### config.mk
export PLATFORM = ihp-sg13g2
export DESIGN_NAME = pulse_stretch_flat
export DESIGN_NICKNAME = d
export VERILOG_FILES = /design/src/rtl/pulse_stretch_if.sv /design/src/rtl/pulse_stretch.sv /design/src/flat_wrapper.sv
export SDC_FILE = /design/constraint.sdc
export NUM_CORES = 1
export LEC_CHECK = 0
export ABC_AREA = 1
export BUFFER_PORTS_ARGS = -buffer_cell sg13g2_buf_2
export CORE_AREA = 20 20 83 86
export CTS_CLUSTER_DIAMETER = 80
export DETAILED_ROUTE_END_ITERATION = 12
export DIE_AREA = 0 0 103 106
export PLACE_DENSITY = 0.66
export SETUP_SLACK_MARGIN = 0.15
export SLEW_MARGIN = 20
export SYNTH_ARGS = -nofsm -noshare
export SYNTH_HDL_FRONTEND = slang
export SYNTH_SLANG_ARGS = --single-unit
### constraint.sdc
create_clock -name clk -period 1.41 [get_ports clk]
set_input_delay 0.282 -clock clk [delete_from_list [all_inputs] [get_ports clk]]
set_output_delay 0.282 -clock clk [all_outputs]
set_load 0.01 [all_outputs]
### src/rtl/pulse_stretch_if.sv
// pulse_stretch_if: event-in / stretched-level-out bundle for pulse_stretch.
// Signals: pulse_in (event strobe), level_out (stretched level), busy (HOLD or GAP),
//   pending (queued events, PEND_W bits), overflow (sticky drop flag).
// Modports: master drives pulse_in and observes status; slave is the stretcher itself.
interface pulse_stretch_if #(
   parameter int PEND_W = 3
);
   logic              pulse_in;
   logic              level_out;
   logic              busy;
   logic [PEND_W-1:0] pending;
   logic              overflow;
   modport master (output pulse_in, input level_out, busy, pending, overflow);
   modport slave (input pulse_in, output level_out, busy, pending, overflow);
endinterface

### src/rtl/pulse_stretch.sv
// pulse_stretch: turns single-cycle event pulses into HOLD_CYCLES-high levels, each followed by a GAP_CYCLES low gap.
// Ports: clk; rst_n (async, active-low); bus (pulse_stretch_if.slave):
//   pulse_in in, level_out/busy/pending/overflow out, all registered.
// Option: define PULSE_STRETCH_QUEUE_EN to queue pulses arriving while busy in a
//   saturating pending counter; otherwise such pulses are dropped and pending is 0.
module pulse_stretch #(
   parameter int HOLD_CYCLES = 4096,
   parameter int GAP_CYCLES  = 1024,
   parameter int PEND_W      = 3
) (
   input logic            clk,
   input logic            rst_n,
   pulse_stretch_if.slave bus
);
   localparam int MAX_C = HOLD_CYCLES > GAP_CYCLES ? HOLD_CYCLES : GAP_CYCLES;
   localparam int CW = MAX_C > 1 ? $clog2(MAX_C) : 1;
   localparam logic [CW-1:0] HOLD_LD = CW'(HOLD_CYCLES - 1);
   localparam logic [CW-1:0] GAP_LD = CW'(GAP_CYCLES - 1);
   typedef enum logic [1:0] {IDLE, HOLD, GAP} state_t;
   state_t        state_q, state_d;
   logic [CW-1:0] cnt_q, cnt_d;
   logic          ovf_q, ovf_d;
   logic          level_q, level_d;
   logic          busy_q, busy_d;
   logic          gap_end;
   logic          restart;
   assign gap_end = (state_q == GAP) && (cnt_q == '0);
   assign level_d = state_d == HOLD;
   assign busy_d  = state_d != IDLE;
`ifdef PULSE_STRETCH_QUEUE_EN
   logic [PEND_W-1:0] pend_q, pend_d;
   logic              pend_full;
   logic              busy_pulse;
   assign pend_full  = &pend_q;
   // a pulse on the last gap cycle starts the next hold itself, so it is never queued
   assign busy_pulse = bus.pulse_in && (state_q != IDLE) && !gap_end;
   assign restart    = (pend_q != '0) || bus.pulse_in;
   // queued event takes the start slot; a same-cycle arrival replaces it in the queue
   always_comb begin
      pend_d = pend_q;
      ovf_d  = ovf_q;
      if (gap_end)
         pend_d = (pend_q != '0 && !bus.pulse_in) ? pend_q - 1'b1 : pend_q;
      else if (busy_pulse) begin
         pend_d = pend_full ? pend_q : pend_q + 1'b1;
         ovf_d  = ovf_q | pend_full;
      end
   end
   always_ff @(posedge clk or negedge rst_n)
      if (!rst_n) pend_q <= '0;
      else pend_q <= pend_d;
   assign bus.pending = pend_q;
`else
   assign restart     = 1'b0;
   assign ovf_d       = ovf_q | (bus.pulse_in && (state_q != IDLE));
   assign bus.pending = {PEND_W{1'b0}};
`endif
   always_comb begin
      state_d = state_q;
      cnt_d   = cnt_q - 1'b1;
      unique case (state_q)
         IDLE: begin
            state_d = bus.pulse_in ? HOLD : IDLE;
            cnt_d   = bus.pulse_in ? HOLD_LD : cnt_q;
         end
         HOLD: if (cnt_q == '0) begin
            state_d = GAP;
            cnt_d   = GAP_LD;
         end
         GAP: if (gap_end) begin
            state_d = restart ? HOLD : IDLE;
            cnt_d   = restart ? HOLD_LD : '0;
         end
         default: begin
            state_d = IDLE;
            cnt_d   = '0;
         end
      endcase
   end
   always_ff @(posedge clk or negedge rst_n)
      if (!rst_n) begin
         state_q <= IDLE;
         cnt_q   <= '0;
         ovf_q   <= 1'b0;
         level_q <= 1'b0;
         busy_q  <= 1'b0;
      end else begin
         state_q <= state_d;
         cnt_q   <= cnt_d;
         ovf_q   <= ovf_d;
         level_q <= level_d;
         busy_q  <= busy_d;
      end
   assign bus.level_out = level_q;
   assign bus.busy      = busy_q;
   assign bus.overflow  = ovf_q;
endmodule

### src/flat_wrapper.sv
// flat-port wrapper written by rule: the top's interface ports become plain ports
module pulse_stretch_flat 
#(
   parameter int HOLD_CYCLES = 4096,
   parameter int GAP_CYCLES  = 1024,
   parameter int PEND_W      = 3
)
  (clk, rst_n, bus_pulse_in, bus_level_out, bus_busy, bus_pending, bus_overflow);
  pulse_stretch_if #(.PEND_W(PEND_W)) bus_i ();
  input logic clk;
  input logic rst_n;
  input wire logic [$bits(bus_i.pulse_in)-1:0] bus_pulse_in;
  output wire logic [$bits(bus_i.level_out)-1:0] bus_level_out;
  output wire logic [$bits(bus_i.busy)-1:0] bus_busy;
  output wire logic [$bits(bus_i.pending)-1:0] bus_pending;
  output wire logic [$bits(bus_i.overflow)-1:0] bus_overflow;
  assign bus_i.pulse_in = bus_pulse_in;
  assign bus_level_out = bus_i.level_out;
  assign bus_busy = bus_i.busy;
  assign bus_pending = bus_i.pending;
  assign bus_overflow = bus_i.overflow;
  pulse_stretch #(.HOLD_CYCLES(HOLD_CYCLES), .GAP_CYCLES(GAP_CYCLES), .PEND_W(PEND_W)) u_core (.clk(clk), .rst_n(rst_n), .bus(bus_i));
endmodule
==> flow_summary.toml, run 1 <==
[clock_tree]
clockBufferDepth = 2
htree_levels = 2
cts.sink_count = 16
cts_buffers = 5
clk_pin_slew_ns = 0.05
hold_buffers = 0
clock_latency_ns = 0.19
cts_tree = "built"
cts-root-buf = "buf_2"

[worst_setup_path]
critPathLaunchType = "flop"
crit_required_ns = 1.48
crit_buf_inv = 1
crit_family = "simple AND/OR/NAND/NOR gates"
worstPathMaxFanout = 5
cp_cell_sequence = "nor2_2, nand3_1, nor3_2, nand4_1, nand2_2, nand2_2, buf_2, a21o_1"
slowest_delay_ns = 0.20
timing_worst_setup_path_type = "flop to flop"
slowest_stage = "dfrbpq_2"
cp.arrival_ns = 1.23
end_kind = "flop"
cpMostUsedCell = "nand2_2"
r2r_slack_ns = 0.25

[route]
drtIter0Drc = 50
vias = 679
drc = 0
wl_per_cell_um = 19.8
drtAntennaViolNets = 0
via_per_inst = 5.61
drt_first_pass_iters = 4
drt_wl_total_um = 2400

[die]
rows = 16
die_area_mm2 = 0.0109
initial_core_util = 0.405
die_x_um = 103
num_tap_cells = 0
coreArea_mm2 = 0.00377
die_y_um = 106
ios = 9

[layout]
drive_gt1_frac = 0.165
nFillCells = 240
diodes = 0
multiInputGateArea_um2 = 639
final_cell_area_mm2 = 0.00170
syn_to_final_growth_pct = 11.5
regArea_um2 = 787
nNetsFinal = 126

[sta]
slew_headroom = 0.914
worst_pin_slew_ns = 0.216
drv_slew = 0
fmax_mhz = 864
hold_slack_ns = 0.264
fin_setup_tns_ns = 0
period_share = 0.821
drv_fanout = 0
hold_viol = 0
finalCriticalPeriod_ns = 1.16
clock_skew_ns = 0.00401
fin_ws_ns = 0.253
rsz0062_at_grt = "yes"
setup_viol = 0

[hold_path]
hold_class = "input pin to asynchronous set/reset pin"

[place]
place_ws_ns = 0.116
placed_area_mm2 = 0.00160
io_buffers = 5
globalplace.congestion = 0.459
place_hpwl_um = 1770

[grt]
grt-ovfl-total = 0
grt_max_degree = 9
grt_pass1_vias = 696
grt_pass1_wl_um = 4050
antenna_found_initial = 0
track_usage = 0.0353

[synthesis]
synth_top_area_cell = "dfrbpq_1"
ys_types = 20
synth_top_area_share = 0.513
synth.most_common_cell = "dfrbpq_1"
synth-seq-area-share = 0.513
ys.flop_type = "dfrbpq_1"
netlist_top_cells_count = "dfrbpq_1 (16), nand2_1 (13), inv_1 (12), o21ai_1 (12), nor2_1 (11)"
ys_ff_latch = 16
syn_area_mm2 = 0.00153
yosysWarnings = 1
avgSynthCellArea_um2 = 15.3
synthesis.instances = 100
yosys-top-cells-area = "dfrbpq_1 (51%), o21ai_1 (7.1%), nand2_1 (6.2%), a21oi_1 (5.3%), nor2_1 (5.2%)"

[flow_run]
maxCapViolCount = 0

[pwr]
power.density_mw_per_mm2 = 438
peakVddDrop_uv = 2690
p_leak_nw = 136

[run_status]
status = "complete, no violations"
## layer usage
layer   wire [um]  vias to the layer above  global-route usage
Metal1          -                      371                   -
Metal2       1260                      299              0.0906
Metal3       1100                        9              0.0556
Metal4         37                        0                   0
Metal5          0                        -                   0
## placed cells by master, fill, tap and decap left out, drive strengths merged
cell,Yosys,routed
nand2,15,15
inv,12,12
nor2b,2,2
a21o,4,4
nand4,1,1
xnor2,5,5
xor2,2,2
nand2b,2,2
nor2,12,12
o21ai,12,12
nand3,1,1
nand3b,1,1
dfrbpq,16,16
tielo,1,3
nor3,1,1
a21oi,9,9
buf,4,23
## registers in the layout, indices dropped and copies added (netlist names)
| signal | count |
|---|---|
| u_core.cnt_q | 12 |
| u_core.bus.busy | 1 |
| u_core.bus.level_out | 1 |
| u_core.bus.overflow | 1 |
| u_core.state_q | 1 |
## where the power goes
group	total, mW	internal (mW)	switching, mW
registers	0.565	0.565	0.0000000000000000346
clock network	0.169	0.0700	0.0989
logic	0.0130	0.00243	0.0106
## per-stage QoR
step	util	total power, mW	cells
2_1_floorplan	-	0.575	102
3_3_place_gp	0.425	0.584	110
3_5_place_dp	0.425	0.584	110
4_1_cts	0.441	0.748	117
5_1_grt	0.451	0.768	121
6_report	0.451	0.747	121
## cell type report
class | count | share of cell area
Inverter | 12 | 0.0383
Multi-Input combinational cell | 67 | 0.375
Timing Repair Buffer | 18 | 0.0852
Sequential cell | 16 | 0.462
Tie cell | 3 | 0.0128
Clock buffer | 5 | 0.0266
## cell families after synthesis
group | share of synthesized area
AOI/OAI and AO/OA | 0.158
xor gates and xnor gates | 0.0665
buffers and inverters | 0.0665
DFF | 0.513
other | 0.00475
and+or+nand+nor | 0.191
## repair_timing
item,4_1_cts,5_1_grt
gates resized for setup,1,4
hold endpoints to repair,0,0
setup buffers,2,4
pin swaps,3,4
setup endpoints to repair,5,14
## worst reg2reg max path: stages, from the launching register on
cell	delay, ns
dfrbpq_2	0.20
nor2_2	0.08
nand3_1	0.13
nor3_2	0.13
nand4_1	0.15
nand2_2	0.06
nand2_2	0.06
buf_2	0.10
a21o_1	0.11
## path summary, 6_finish.rpt
kind / start / endpoint / depth (start not counted)
setup / recovery: u_core.cnt_q[1]$_DFFE_PN0P_ / u_core.bus.busy$_DFF_PN0_ / 8
min in group clk: u_core.bus.overflow$_DFF_PN0_ / u_core.bus.overflow$_DFF_PN0_ / 1
setup reg to reg: u_core.cnt_q[1]$_DFFE_PN0P_ / u_core.bus.busy$_DFF_PN0_ / 8
hold / removal: rst_n / u_core.cnt_q[4]$_DFFE_PN0P_ / 1
max in group asynchronous: rst_n / u_core.state_q[1]$_DFF_PN0_ / 2
hold reg to reg: u_core.bus.overflow$_DFF_PN0_ / u_core.bus.overflow$_DFF_PN0_ / 1
Power figures use the tool's default switching activity.
==> run 2: changes to the inputs <==
--- a/config.mk
+++ b/config.mk
@@ -11,7 +11,7 @@
 export CTS_CLUSTER_DIAMETER = 80
 export DETAILED_ROUTE_END_ITERATION = 12
 export DIE_AREA = 0 0 103 106
-export PLACE_DENSITY = 0.66
+export PLACE_DENSITY = 0.68
 export SETUP_SLACK_MARGIN = 0.15
 export SLEW_MARGIN = 20
 export SYNTH_ARGS = -nofsm -noshare
==> constraint.sdc (replaced) <==
create_clock -name clk -period 1 [get_ports clk]
set_input_delay 0.2 -clock clk [delete_from_list [all_inputs] [get_ports clk]]
set_output_delay 0.2 -clock clk [all_outputs]
set_load 0.01 [all_outputs]
==> run 2 against run 1 <==
Against the previous run:
- the flow now finishes with violations (setup timing)
- setup slack got worse by 0.35 ns
- final cell count is 12% higher
- combinational power up 49%
- design area rose by 7.8%
- critical path type unchanged
- critical endpoint is now u_core.cnt_q[11]$_DFFE_PN0P_
==> flow_summary.toml, run 2 (synthesis gave the netlist of run 1 again) <==
[run_status]
status = "complete, but fails checks"
violations = "setup timing"

[layout]
largest_reg_flops = 12
final_cell_area_mm2 = 0.00184
nFillCells = 216
final_util = 0.487
fin_cells = 136
drive_gt1_frac = 0.184
syn_to_final_growth_pct = 20.2
final_common_cell = "buf_1"
diodes = 0
largest_register = "u_core.cnt_q"
nNetsFinal = 138

[clock_tree]
cts.sink_count = 16
cts_buffers = 5
cts_tree = "built"
clockBufferDepth = 2
cts-root-buf = "buf_2"
clk_pin_slew_ns = 0.05
clock_latency_ns = 0.19
htree_levels = 2

[sta]
hold_slack_ns = 0.248
period_share = 1.09
fin_setup_tns_ns = -1.10
fin_ws_ns = -0.0937
worst_pin_slew_ns = 0.232
fmax_mhz = 914
setup_viol = 15
drv_fanout = 0
drv_slew = 0
finalCriticalPeriod_ns = 1.09
hold_viol = 0
rsz0062_at_grt = "yes"
clock_skew_ns = 0.00385
slew_headroom = 0.907

[worst_setup_path]
critPathLaunchType = "flop"
r2r-start = "u_core.cnt_q[5]$_DFFE_PN0P_"
cp.arrival_ns = 1.17
r2r_slack_ns = -0.09
crit_required_ns = 1.08
ff2ff_path_depth = 10
worstPathMaxFanout = 2
timing_worst_setup_path_type = "flop to flop"
end_kind = "flop"
rr_endpoint = "u_core.cnt_q[11]$_DFFE_PN0P_"

[place]
place.detailed.instances = 125
place_ws_ns = -0.115
io_buffers = 5
globalplace.congestion = 0.485
place_hpwl_um = 1900
placed_area_mm2 = 0.00173

[die]
die_area_mm2 = 0.0109
initial_core_util = 0.405
num_tap_cells = 0
die_y_um = 106
die_x_um = 103
ios = 9
rows = 16
coreArea_mm2 = 0.00377

[hold_path]
worstHoldStart = "bus_pulse_in"
worstHoldEndpoint = "u_core.bus.level_out$_DFF_PN0_"
hold_depth = 3
hold_class = "input pin to flop"

[route]
drt_wl_total_um = 2480
drc = 0
drtAntennaViolNets = 0
vias = 697
drtIter0Drc = 70
routedLengthmetal2_um = 1260
drt_first_pass_iters = 4
via_per_inst = 5.13
wl_metal4_um = 17
wl_metal3_um = 1200
wl_per_cell_um = 18.3

[grt]
track_usage = 0.0376
grt-ovfl-total = 0
grt_max_degree = 9
grt_pass1_vias = 738
grt_pass1_wl_um = 4250
antenna_found_initial = 0

[pwr]
p_leak_nw = 131
power.density_mw_per_mm2 = 597
power.total_mw = 1.10
peakVddDrop_uv = 3110

[flow_run]
maxCapViolCount = 0
==> run 2: worst max-delay path by stage <==
| stage | startpoint | end | slack [ns] |
|---|---|---|---|
| 2_1_floorplan | u_core.cnt_q[1]$_DFFE_PN0P_ | u_core.cnt_q[2]$_DFFE_PN0P_ | -0.20 |
| 3_3_place_gp | u_core.cnt_q[4]$_DFFE_PN0P_ | u_core.cnt_q[6]$_DFFE_PN0P_ | -0.07 |
| 3_5_place_dp | u_core.cnt_q[4]$_DFFE_PN0P_ | u_core.cnt_q[9]$_DFFE_PN0P_ | -0.11 |
| 4_1_cts | u_core.cnt_q[4]$_DFFE_PN0P_ | u_core.cnt_q[9]$_DFFE_PN0P_ | -0.11 |
| 5_1_grt | u_core.cnt_q[5]$_DFFE_PN0P_ | u_core.cnt_q[9]$_DFFE_PN0P_ | -0.23 |
| 6_report | u_core.cnt_q[5]$_DFFE_PN0P_ | u_core.cnt_q[11]$_DFFE_PN0P_ | -0.09 |
==> run 2: critical path: stages, from the launching register on <==
cell and delay (ns):
dfrbpq_2 0.19, nor2_2 0.07, nand3b_1 0.12, nor3_2 0.12, buf_1 0.09, buf_1 0.08
inv_1 0.03, nor2_1 0.09, a21oi_1 0.09, nand2_1 0.05, nand2_1 0.04
==> run 2: what timing repair did <==
item,in CTS,in global routing
hold buffers,0,0
pin swaps,2,4
setup buffers,2,1
resized for setup,5,2
setup endpoints to repair,16,16
==> run 2: per-layer routing <==
metal | part of all wire | vias to the layer above | GRT usage
Metal1 | - | 399 | -
Metal4 | 0.0068 | 0 | 0
Metal2 | 0.51 | 296 | 0.0929
Metal5 | 0 | - | 0
Metal3 | 0.48 | 2 | 0.0619
==> run 2: report_power, final <==
part                   switching, mW  internal, mW  total [mW]
logic                         0.0154       0.00395      0.0194
registers      0.0000000000000000544         0.796       0.796
clock network                  0.149         0.132       0.281
total                          0.164         0.932        1.10
==> run 2: cell type report <==
type / count / area (um^2) / area share
tie: 3 / 21.8 / 0.0119
clock buffer: 8 / 67.1 / 0.0366
multi-input combinational: 67 / 646 / 0.352
timing repair buffer: 30 / 245 / 0.133
sequential: 16 / 791 / 0.431
inverter: 12 / 65.3 / 0.0356
